$ cat src/rtl/i2c_rom_seq_engine_pkg.sv
// Shared types for the ROM-driven I2C/SCCB sequencer: command word, ROM opcodes,
// entry field positions and sequencer states.
package package_i2c;

  typedef struct packed {
    logic       we;
    logic       sccb_mode;
    logic [6:0] addr_slave;
    logic [7:0] addr_reg;
    logic [7:0] burst_num;
  } t_i2c_cmd;

  typedef enum logic [2:0] {
    RomOpWrite  = 3'b000,
    RomOpRdchk  = 3'b001,
    RomOpDelay  = 3'b010,
    RomOpSetslv = 3'b011,
    RomOpEnd    = 3'b111
  } t_rom_op;

  localparam logic [2:0] OpCodeEnd     = 3'b111;
  // Any opcode with the top bit set, other than END, is illegal.
  localparam logic [2:0] OpIllegalMask = 3'b100;

  localparam int unsigned OpMsb    = 23;
  localparam int unsigned OpLsb    = 21;
  localparam int unsigned RegMsb   = 15;
  localparam int unsigned RegLsb   = 8;
  localparam int unsigned DataMsb  = 7;
  localparam int unsigned CountMsb = 15;
  localparam int unsigned SlaveMsb = 6;

  typedef enum logic [2:0] {
    StIdle,
    StFetch,
    StDecode,
    StCmdReq,
    StCmdWait,
    StDelay,
    StRetry
  } t_seq_state;

endpackage

$ cat src/rtl/i2c_rom_seq_engine.sv
// Walks an external ROM of 24-bit entries and turns them into I2C/SCCB register
// writes, read-checks, delays and slave-address changes.
module i2c_rom_seq_engine
  import package_i2c::*;
#(
  parameter bit          p_sccb_mode      = 1'b1,
  parameter logic [6:0]  p_slave_addr     = 7'h21,
  parameter int unsigned p_rom_addr_width = 8,
  parameter int unsigned p_rom_latency    = 1,
  parameter int unsigned p_delay_unit     = 1024,
  parameter int unsigned p_max_retries    = 3,
  parameter bit          p_auto_init      = 1'b1
) (
  input  logic                        i_clk,
  input  logic                        i_rst,
  input  logic                        i_start,
  output logic [p_rom_addr_width-1:0] o_rom_addr,
  input  logic [23:0]                 i_rom_data,
  output logic                        o_cmd_valid,
  input  logic                        i_cmd_ready,
  output t_i2c_cmd                    o_cmd_data,
  output logic [7:0]                  o_wr_data,
  input  logic                        i_cmd_done,
  input  logic                        i_nack,
  input  logic [7:0]                  i_rd_data,
  output logic                        o_busy,
  output logic                        o_done,
  output logic                        o_error,
  output logic [p_rom_addr_width-1:0] o_err_addr
);

  typedef struct packed {
    t_seq_state                  state;
    logic [p_rom_addr_width-1:0] rom_addr;
    logic [1:0]                  lat_cnt;
    logic                        is_write;
    logic [7:0]                  reg_addr;
    logic [7:0]                  data;
    logic [6:0]                  slave;
    logic [31:0]                 timer;
    logic [7:0]                  retries;
    logic                        init_done;
    logic                        error;
    logic                        done;
    logic [p_rom_addr_width-1:0] err_addr;
  } t_regs;

  localparam t_regs RegsReset = '{
    state:     StIdle,
    rom_addr:  '0,
    lat_cnt:   '0,
    is_write:  1'b0,
    reg_addr:  '0,
    data:      '0,
    slave:     p_slave_addr,
    timer:     '0,
    retries:   '0,
    init_done: 1'b0,
    error:     1'b0,
    done:      1'b0,
    err_addr:  '0
  };

  localparam logic [1:0] LatLast = 2'(p_rom_latency - 1);

  t_regs       st_q, st_d;
  logic [2:0]  op;
  logic        decode_now;
  logic        unused_rom_bits;

  assign op              = i_rom_data[OpMsb:OpLsb];
  assign unused_rom_bits = ^i_rom_data[20:16];

  always_comb begin
    st_d         = st_q;
    st_d.done    = 1'b0;
    st_d.lat_cnt = '0;
    decode_now   = 1'b0;

    unique case (st_q.state)
      StIdle: begin
        if (i_start || (p_auto_init && !st_q.init_done)) begin
          st_d.init_done = 1'b1;
          st_d.rom_addr  = '0;
          st_d.error     = 1'b0;
          st_d.state     = StFetch;
        end
      end
      StFetch: begin
        // A zero-latency ROM is decoded in the same cycle the address is presented.
        if (p_rom_latency == 0) begin
          decode_now = 1'b1;
        end else if (st_q.lat_cnt == LatLast) begin
          st_d.state = StDecode;
        end else begin
          st_d.lat_cnt = st_q.lat_cnt + 2'd1;
        end
      end
      StDecode: decode_now = 1'b1;
      StCmdReq: begin
        if (i_cmd_ready) st_d.state = StCmdWait;
      end
      StCmdWait: begin
        if (i_cmd_done) begin
          if (i_nack) begin
            if (st_q.retries < 8'(p_max_retries)) begin
              st_d.retries = st_q.retries + 8'd1;
              st_d.state   = StRetry;
            end else begin
              st_d.error    = 1'b1;
              st_d.err_addr = st_q.rom_addr;
              st_d.done     = 1'b1;
              st_d.state    = StIdle;
            end
          end else begin
            if (!st_q.is_write && (i_rd_data != st_q.data)) begin
              st_d.error    = 1'b1;
              st_d.err_addr = st_q.rom_addr;
            end
            st_d.rom_addr = st_q.rom_addr + 1'b1;
            st_d.state    = StFetch;
          end
        end
      end
      StDelay: begin
        if (st_q.timer == 32'd0) st_d.state = StFetch;
        else                     st_d.timer = st_q.timer - 32'd1;
      end
      StRetry: st_d.state = StCmdReq;
      default: st_d = RegsReset;
    endcase

    if (decode_now) begin
      if (op == OpCodeEnd) begin
        st_d.done  = 1'b1;
        st_d.state = StIdle;
      end else if ((op & OpIllegalMask) != 3'b000) begin
        st_d.error    = 1'b1;
        st_d.err_addr = st_q.rom_addr;
        st_d.done     = 1'b1;
        st_d.state    = StIdle;
      end else begin
        case (op)
          RomOpWrite, RomOpRdchk: begin
            st_d.is_write = (op == RomOpWrite);
            st_d.reg_addr = i_rom_data[RegMsb:RegLsb];
            st_d.data     = i_rom_data[DataMsb:0];
            st_d.retries  = '0;
            st_d.state    = StCmdReq;
          end
          RomOpSetslv: begin
            st_d.slave    = i_rom_data[SlaveMsb:0];
            st_d.rom_addr = st_q.rom_addr + 1'b1;
            st_d.state    = StFetch;
          end
          RomOpDelay: begin
            st_d.rom_addr = st_q.rom_addr + 1'b1;
            if (i_rom_data[CountMsb:0] == 16'd0) begin
              st_d.state = StFetch;
            end else begin
              st_d.timer = 32'(i_rom_data[CountMsb:0]) * 32'(p_delay_unit) - 32'd1;
              st_d.state = StDelay;
            end
          end
          default: st_d.state = StIdle;
        endcase
      end
    end
  end

  always_ff @(posedge i_clk) begin
    if (i_rst) st_q <= RegsReset;
    else       st_q <= st_d;
  end

  assign o_rom_addr            = st_q.rom_addr;
  assign o_cmd_valid           = (st_q.state == StCmdReq);
  assign o_cmd_data.we         = st_q.is_write;
  assign o_cmd_data.sccb_mode  = p_sccb_mode;
  assign o_cmd_data.addr_slave = st_q.slave;
  assign o_cmd_data.addr_reg   = st_q.reg_addr;
  assign o_cmd_data.burst_num  = 8'd0;
  assign o_wr_data             = st_q.data;
  assign o_busy                = (st_q.state != StIdle);
  assign o_done                = st_q.done;
  assign o_error               = st_q.error;
  assign o_err_addr            = st_q.err_addr;

endmodule

$ cat config.mk
export PLATFORM = ihp-sg13g2
export DESIGN_NAME = i2c_rom_seq_engine
export DESIGN_NICKNAME = d
export VERILOG_FILES = /design/src/rtl/i2c_rom_seq_engine_pkg.sv /design/src/rtl/i2c_rom_seq_engine.sv
export SDC_FILE = /design/constraint.sdc
export NUM_CORES = 1
export LEC_CHECK = 0
export BUFFER_PORTS_ARGS = -buffer_cell sg13g2_buf_4
export CORE_MARGIN = 17
export CORE_UTILIZATION = 58
export CTS_CLUSTER_DIAMETER = 150
export CTS_CLUSTER_SIZE = 6
export DETAILED_ROUTE_END_ITERATION = 6
export PLACE_DENSITY = 0.83
export SLEW_MARGIN = 0
export SYNTH_ARGS = -nofsm -noshare
export SYNTH_HDL_FRONTEND = slang
export SYNTH_SLANG_ARGS = --single-unit
$ cat constraint.sdc
create_clock -name i_clk -period 2.2 [get_ports i_clk]
set_clock_uncertainty 0.1 [all_clocks]
set_input_delay 0.44 -clock i_clk [delete_from_list [all_inputs] [get_ports i_clk]]
set_output_delay 0.44 -clock i_clk [all_outputs]
set_load 0.02 [all_outputs]
==> run summary, run 1 <==
The clock period could shrink to 1.81 ns. The maximum cell stage delay along the critical path is 0.34 ns. The fraction of synthesized cell area taken by the top area cell type came out at 45.1%. Counting flops and latches in the post-synthesis netlist gives 88. The critical path data arrival time is 1.93 ns. The largest fanout of any net on the critical path is 8.

The register-to-register path setup slack came out at 0.39 ns. The detailed router put a total of 9260 µm of wire on Metal2. The clock-pin slew reported for the worst setup and hold paths after clock tree synthesis is 0.04 ns. Across the VDD grid, the largest voltage drop is 0.00735 V.

The total overflow reported by the global router is 0. 0 antenna diodes ended up in the layout. The slew at the pin closest to its max-slew limit is 0.412 ns. STA classifies the critical path startpoint as a flip-flop.

The area of combinational cells with multiple inputs is 4190 µm². The clock tree from TritonCTS is done. The buffer depth of the longest clock path is 2. For this run, the register share of the synthesized area comes to 45.1%. Cells fill 70.5% of the core in the end. For this design, the slowest cell found on the critical path is sg13g2_and4_1. The worst reg2reg path startpoint is st_q[25]$_SDFF_PP0_. Synthesis produced 644 cells. The headroom to the max-slew limit is 83.6%. The total count of hold-check failures in the final report is 0. The net count of the finished layout came out at 816. The core area is 16000 µm². The critical path data required time came out at 2.32 ns. The detailed-route wire length came out at 18500 µm.

The clock sink total is 88. The fraction of power consumed by combinational cells is 12.8%. The number of DRC markers after the initial detailed-route iteration is 430. The number of antenna violations at the first check in global routing is 0. The average wire per cell in the routed design came out at 23.6 µm. The number of distinct library cells after synthesis is 39. In the final layout, the share of cells above drive strength 1 is 13.8%. The global-route wire length before repair is 30200 µm.

The pin count of the biggest net entering global routing is 17. The post-synth design cell area came out at 9570 µm². The number of setup buffers added after CTS came out at 0. The net switching power is 0.726 mW.

Leaving out fill and tap cells, the most frequent cells in the layout are sg13g2_tiehi, sg13g2_dfrbpq_1, sg13g2_buf_4, sg13g2_nor2_1, sg13g2_nand2_1. The number of cells on the worst hold path is 1. For this configuration, the core starts out at a cell density of 59.9%. Summed over all instances, the cell type with the most area after synthesis is sg13g2_dfrbpq_1. The library cell used most frequently in the layout, excluding fill and tap cells, is sg13g2_tiehi.

The highest achievable clock rate is 552 MHz. The worst setup path is of the reg -> reg kind. The number of tap cells added at floorplan came out at 0. The vertical die dimension is 162 µm. The area growth from synthesis to final layout is 17.7%. The run finished, with violations left. The count of buffers inserted at the top-level ports came out at 76. In the routed layout, each cell is associated on average with a via count of 6.08. On the critical path the largest part of the delay comes from simple AND/OR/NAND/NOR gates. In the detailed route, the total length drawn on Metal3 is 8390 µm. The worst hold path belongs to the class reg -> reg. By area the synthesized netlist is led by sg13g2_dfrbpq_1, sg13g2_buf_1, sg13g2_o21ai_1, sg13g2_a221oi_1, sg13g2_a21oi_1.

The sequential cell area is 4310 µm². Once detail routing completed, the nets flagged for antenna violations numbered 0. The count of buffer and inverter cells on the critical path came out at 0. The count of cells resized by post-cts repair came out at 0. Power comes to 3.66 mW. Net switching is 19.8% of the power.

The die footprint is 26400 µm². After synthesis, the mean cell area works out to 14.9 µm². The via count of the first global-routing pass is 4879. The first-pass iteration count of the detailed router came out at 5. The overall die width came out at 162 µm. The part of the total power dissipated in the clock network is 26.5%.

The number of max-slew violations in the final report is 0. The total of max-cap violations is 0. The half-perimeter wire length after placement is 14700 µm. In this run the static leakage power is 368 nW. The number of hold buffers added after CTS was 0.

The internal power contribution came out at 2.94 mW. The overall global routing resource usage came out at 9.82%. STA classifies the critical path endpoint as a flip-flop.

The worst hold path terminates at st_q[15]$_SDFF_PP0_. Power spread over the standard cell area amounts to 325 nW/µm². The worst flop-to-flop path endpoint is st_q[47]$_SDFF_PP0_. The checks that failed: fanout limit. The count of boundary I/O pins came out at 91. In this run the number of H-tree levels came out at 4. The count of vias placed by the detailed router came out at 4767. Setup violations remaining at the end of the flow were counted as 0. In this run the most critical hold path is launched from st_q[15]$_SDFF_PP0_. The final critical-path share of the clock period is 82.3%. Sequential cells burn 60.7% of the power. The depth of the most critical reg-to-reg path came out at 6. The fill cell total of the finished layout came out at 736. The signal on the critical path passes through nor4_1, and4_1, nand3_1, or4_1, o21ai_1, a21oi_1. Setup repair after global routing left no endpoint under its margin. Routed signal wires occupy layers up through Metal4.

In the final timing run, aggregate negative setup slack is 0 ns. For this run, the number of Yosys warnings is 1. The wire length on Metal4 came out at 827 µm. Clock tree synthesis inserted a total of 17 buffers. The number of remaining DRC errors came out at 0.

The max-fanout violation count came to 1. The later-pin clock latency in the skew report is 0.34 ns. The clock tree root buffer cell is sg13g2_buf_4.

The weighted congestion reported at the end of routability-driven placement is 0.561. Among all flip-flop cells after synthesis, the most frequent one is sg13g2_dfrbpq_1. Row generation in the floorplan step produced 33 rows.
## state kept, by name, summed over array words and instances, names as in the netlist
name and flops:
o_done 1, st_q 46, o_wr_data 8, o_cmd_data 16, o_err_addr 8, o_error 1, o_rom_addr 8
## worst max path at each step
stage / start / to / slack [ns] / cells after the start
floorplan: i_rom_data[0] / st_q[44]$_SDFF_PP0_ / 0.51 / 8
global placement: i_rom_data[0] / st_q[37]$_SDFF_PP0_ / 0.31 / 8
detailed placement: i_rom_data[0] / st_q[37]$_SDFF_PP0_ / 0.28 / 8
CTS: st_q[25]$_SDFF_PP0_ / st_q[47]$_SDFF_PP0_ / 0.42 / 6
global route: st_q[86]$_SDFFE_PP0P_ / o_cmd_data[11]$_SDFF_PP0_ / 0.27 / 8
finish: st_q[25]$_SDFF_PP0_ / st_q[47]$_SDFF_PP0_ / 0.39 / 6
## area by class of cell
class / instances / share of cell area [%]
sequential: 88 / 38.3
timing repair buffer: 119 / 12.6
multi-input combinational: 417 / 37.2
inverter: 38 / 1.85
clock buffer: 17 / 3.48
clock inverter: 8 / 0.386
tie: 97 / 6.25
## kinds of logic after synthesis
group,count (synthesis),share of synthesized area [%]
XOR/XNOR,22,3.34
multiplexers,1,0.190
buffers and inverters,137,11.0
other,2,0.152
AO/OA/AOI/OAI,145,16.0
flip-flops,88,45.1
AND/OR/NAND/NOR,249,24.3
## power by group through the flow
| stage | clock [mW] | combinational (mW) | sequential [mW] |
|---|---|---|---|
| after global routing | 1.05 | 0.519 | 2.23 |
| after floorplan | 0 | 0.364 | 2.24 |
| after detailed placement | 0 | 0.455 | 2.25 |
| final | 0.972 | 0.467 | 2.23 |
| after global placement | 0 | 0.445 | 2.25 |
| after CTS | 0.990 | 0.458 | 2.22 |
## Yosys cell counts (2+ instances only)
cell,count
sg13g2_dfrbpq_1,88
sg13g2_or2_1,3
sg13g2_nand2_1,48
sg13g2_xor2_1,6
sg13g2_a21oi_1,44
sg13g2_nor3_1,24
sg13g2_nor3_2,5
sg13g2_a21o_1,7
sg13g2_nand3b_1,9
sg13g2_nor2_1,50
sg13g2_inv_1,37
sg13g2_and4_1,5
sg13g2_nor4_1,13
sg13g2_nor2b_1,11
sg13g2_a221oi_1,29
sg13g2_xnor2_1,16
sg13g2_buf_4,11
sg13g2_a22oi_1,18
sg13g2_and3_1,6
sg13g2_or4_2,2
sg13g2_o21ai_1,47
sg13g2_nor2b_2,2
sg13g2_and2_1,18
sg13g2_buf_1,72
sg13g2_buf_2,15
sg13g2_nand2b_1,6
sg13g2_or4_1,6
sg13g2_nor2_2,2
sg13g2_nand4_1,13
sg13g2_nand3_1,22
## metrics by stage
| stage | instance area (µm²) | setup WS, ns | hold WS (ns) | cells |
|---|---|---|---|---|
| 2_1_floorplan | 10300 | 0.508 | 0.154 | 739 |
| 3_3_place_gp | 10800 | 0.308 | 0.164 | 759 |
| 3_5_place_dp | 10800 | 0.282 | 0.166 | 759 |
| 4_1_cts | 11300 | 0.422 | 0.165 | 784 |
| 5_1_grt | 11300 | 0.267 | 0.156 | 784 |
| 6_report | 11300 | 0.389 | 0.174 | 784 |
## metal layers
metal	track usage, %	vias to the layer above
Metal3	15.7	164
Metal2	24.3	2159
Metal1	-	2444
Metal4	0.259	0
Metal5	0	-
(Power assumes the default switching activity.)
==> run 2, diff against run 1 <==
--- a/config.mk
+++ b/config.mk
@@ -7,11 +7,11 @@
 export LEC_CHECK = 0
 export BUFFER_PORTS_ARGS = -buffer_cell sg13g2_buf_4
 export CORE_MARGIN = 17
-export CORE_UTILIZATION = 58
+export CORE_UTILIZATION = 52
 export CTS_CLUSTER_DIAMETER = 150
 export CTS_CLUSTER_SIZE = 6
 export DETAILED_ROUTE_END_ITERATION = 6
-export PLACE_DENSITY = 0.83
+export PLACE_DENSITY = 0.78
 export SLEW_MARGIN = 0
 export SYNTH_ARGS = -nofsm -noshare
 export SYNTH_HDL_FRONTEND = slang
==> constraint.sdc (replaced) <==
create_clock -name i_clk -period 1.55 [get_ports i_clk]
set_clock_uncertainty 0.1 [all_clocks]
set_input_delay 0.31 -clock i_clk [delete_from_list [all_inputs] [get_ports i_clk]]
set_output_delay 0.31 -clock i_clk [all_outputs]
set_load 0.02 [all_outputs]
==> run 2 against run 1 <==
Against the previous run: critical path depth grew 1; fmax increased by 19%; via count rose by 6.1%; combinational power grew 72%; register-to-register slack lost 0.37 ns; non-clock buffer count grew 69; the run still ends with fanout limit unresolved; power grew 46%; sequential share of layout area decreased by 2.3 points.
==> run summary, run 2 (same netlist as run 1, synthesis figures left out) <==
The via count of the first global-routing pass is 4967. Summing internal, switching and leakage power gives 5.35 mW. Wire segments on Metal4 add up to 981 µm in the final route. STA classifies the critical path endpoint as a flip-flop. Before antenna repair, the detailed router went through 5 iterations. The core area is 17900 µm². The setup slack after placement came out at -0.0614 ns. The clock sink total is 88. The routed design uses 8760 µm of Metal3 wire.

The post-layout utilization of the core came out at 66.8%. The fraction of power consumed by combinational cells is 15.0%. The number of remaining DRC errors came out at 0. After detailed routing, the number of vias per cell comes to 5.93. The headroom to the max-slew limit came out at 87.1%. The number of antenna cells inserted is 0. The clock-pin slew reported for the worst setup and hold paths after clock tree synthesis is 0.04 ns. More flip-flops sit in one register than any other, and that register is st_q. The number of DRC markers after the initial detailed-route iteration is 291. The number of tap cells added at floorplan is 0. The buffer depth of the longest clock path came out at 2. The H-tree depth came out at 4.

The final critical-path share of the clock period is 98.5%. The vertical die dimension came out at 170 µm. The highest metal layer carrying signal wires in the routed design is Metal4. The leakage power came out at 440 nW.

The HPWL after detailed placement is 15500 µm. The fraction of power spent switching nets came out at 20.4%. The most common library cell in the layout ignoring fill and taps is sg13g2_buf_1. The maximum cell stage delay along the critical path came out at 0.25 ns.

Setup violations remaining at the end of the flow were counted as 0. The number of max-slew violations in the final report came out at 0. The worst path setup slack after routing is 0.0233 ns. The slowest stage of the critical path is the sg13g2_and4_2 cell.

The global-route wire length before repair is 31100 µm. The net switching power came out at 1.09 mW. The weighted congestion reported at the end of routability-driven placement came out at 0.537. The slew at the pin closest to its max-slew limit came out at 0.323 ns. The final non-filler cell total is 853. The pin count of the biggest net entering global routing is 17. Walking the worst path, the cells encountered are nor3_2, and4_2, nand3_1, buf_1, nor2_1, nor2_1, a221oi_1. The routed design could run at a clock period as short as 1.53 ns. The min-delay analysis places its worst path in the category in -> reg. The starting density of the core came out at 53.4%.

The total count of hold-check failures in the final report is 0. Relative to the synthesized area, the layout overhead comes to 25.1%. The critical path data required time came out at 1.65 ns. The clock network burns 26.0% of the power.

The largest fanout of any net on the critical path came out at 5. Input and output buffers added on the ports amount to 76. In this design, the largest share of critical-path delay is due to simple AND/OR/NAND/NOR gates. The post-route Metal2 wirelength is 10100 µm.

Leaving out fill and tap cells, the most frequent cells in the layout are sg13g2_buf_1, sg13g2_tiehi, sg13g2_dfrbpq_1, sg13g2_buf_4, sg13g2_nor2_1. The share of total power dissipated in sequential elements is 59.0%. The count of boundary I/O pins is 91.

The worst setup path category is reg -> reg. The total overflow left after global routing is 0. After detailed routing, the total wire length is 19800 µm. The checks that failed: fanout limit.

The number of placed instances with taps included is 812. The internal power contribution came out at 4.26 mW. The clock tree from TritonCTS is done. STA puts the critical path data arrival time at 1.62 ns.

The total CTS buffers is 17. The count of antenna-violating nets left after detailed routing is 0. The overall die width came out at 170 µm. The cell row count came out at 35.

The flip-flop count of the largest register after layout came out at 46. The root buffer cell chosen for the clock tree is sg13g2_buf_4. The fraction of final layout cells with drive strength greater than 1 is 16.8%. Together, buffers and inverters on the worst path number 1. The floorplan step defined a die boundary enclosing 28800 µm². The highest achievable clock rate is 655 MHz. The worst ir drop on vdd came out at 0.00610 V.

STA classifies the critical path startpoint as a flip-flop. The total of max-cap violations is 0. The most common cell type on the critical path is sg13g2_nor2_1.

In the final design database the tool counted 885 nets. Global routing used 9.33% of the available tracks. The flow ran to the end, but the final reports show violations. The max-fanout violation count was 1. The average wire per cell in the routed design is 23.2 µm. The count of vias placed by the detailed router came out at 5058.

At the later pin of the worst-skew pair, clock insertion delay measures 0.34 ns. The power per unit of standard cell area is 447 nW/µm². The number of antenna violations at the first check in global routing came out at 0.
==> run 2: changes by cell type in the layout (fill, tap and decap cells not counted), moves of 2 or more <==
cell / before / now
sg13g2_a21oi_2: 0 / 2
sg13g2_nor4_2: 1 / 7
sg13g2_buf_1: 43 / 94
sg13g2_buf_2: 0 / 10
sg13g2_nor4_1: 13 / 7
sg13g2_and4_1: 5 / 2
sg13g2_buf_4: 77 / 84
sg13g2_a21oi_1: 44 / 42
sg13g2_and4_2: 0 / 3
sg13g2_nor3_1: 24 / 20
sg13g2_nor3_2: 5 / 9
==> run 2: power by group through the flow <==
stage | sequential, mW | combinational (mW) | clock (mW)
2_1_floorplan | 3.18 | 0.517 | 0
3_3_place_gp | 3.19 | 0.692 | 0
3_5_place_dp | 3.19 | 0.711 | 0
4_1_cts | 3.15 | 0.724 | 1.41
5_1_grt | 3.16 | 0.879 | 1.50
6_report | 3.16 | 0.802 | 1.39
==> run 2: path summary, 6_finish.rpt <==
path                       startpoint                  endpoint  slack [ns]  depth (start not counted)
hold reg to reg   st_q[15]$_SDFF_PP0_       st_q[15]$_SDFF_PP0_        0.18                          1
setup / recovery  st_q[33]$_SDFF_PP0_       st_q[43]$_SDFF_PP0_        0.02                          7
setup reg to reg  st_q[33]$_SDFF_PP0_       st_q[43]$_SDFF_PP0_        0.02                          7
hold / removal          i_rom_data[8]  o_cmd_data[8]$_SDFF_PP0_        0.06                          3
==> run 2: worst register-to-register path: stages, from the launching register on <==
cell,delay (ns)
sg13g2_dfrbpq_1,0.22
sg13g2_nor3_2,0.14
sg13g2_and4_2,0.25
sg13g2_nand3_1,0.18
sg13g2_buf_1,0.12
sg13g2_nor2_1,0.15
sg13g2_nor2_1,0.07
sg13g2_a221oi_1,0.15
==> run 2: timing repair <==
item / in CTS / in global routing
endpoints found under the setup margin: 1 / 49
gates resized for setup: 8 / 16
hold buffers: 0 / 0
hold endpoints to repair: 0 / 0
pin swaps: 0 / 8
setup buffers: 0 / 16
==> run 2: final cells by class <==
cell class | count | area, µm²
flip-flops and latches | 88 | 4310
inverters | 38 | 209
multi-input cells | 417 | 4310
clock buffers | 17 | 392
clock inverters | 8 | 43.5
tie cells | 97 | 704
repair buffers | 188 | 2000
fillers | 895 | 5940
==> run 2: through the flow <==
step | area, µm² | setup TNS, ns | hold slack, ns
after global routing | 12000 | -0.267 | 0.0204
after CTS | 11700 | 0 | 0.0477
final | 12000 | 0 | 0.0582
after floorplan | 10300 | -0.0106 | 0.154
after detailed placement | 11300 | -1.05 | 0.165
after global placement | 11300 | -0.318 | 0.164
==> run 2: per-layer routing <==
layer / track usage [%] / vias to the layer above
Metal5: 0 / -
Metal4: 0.0473 / 0
Metal1: - / 2591
Metal2: 23.4 / 2256
Metal3: 14.8 / 211
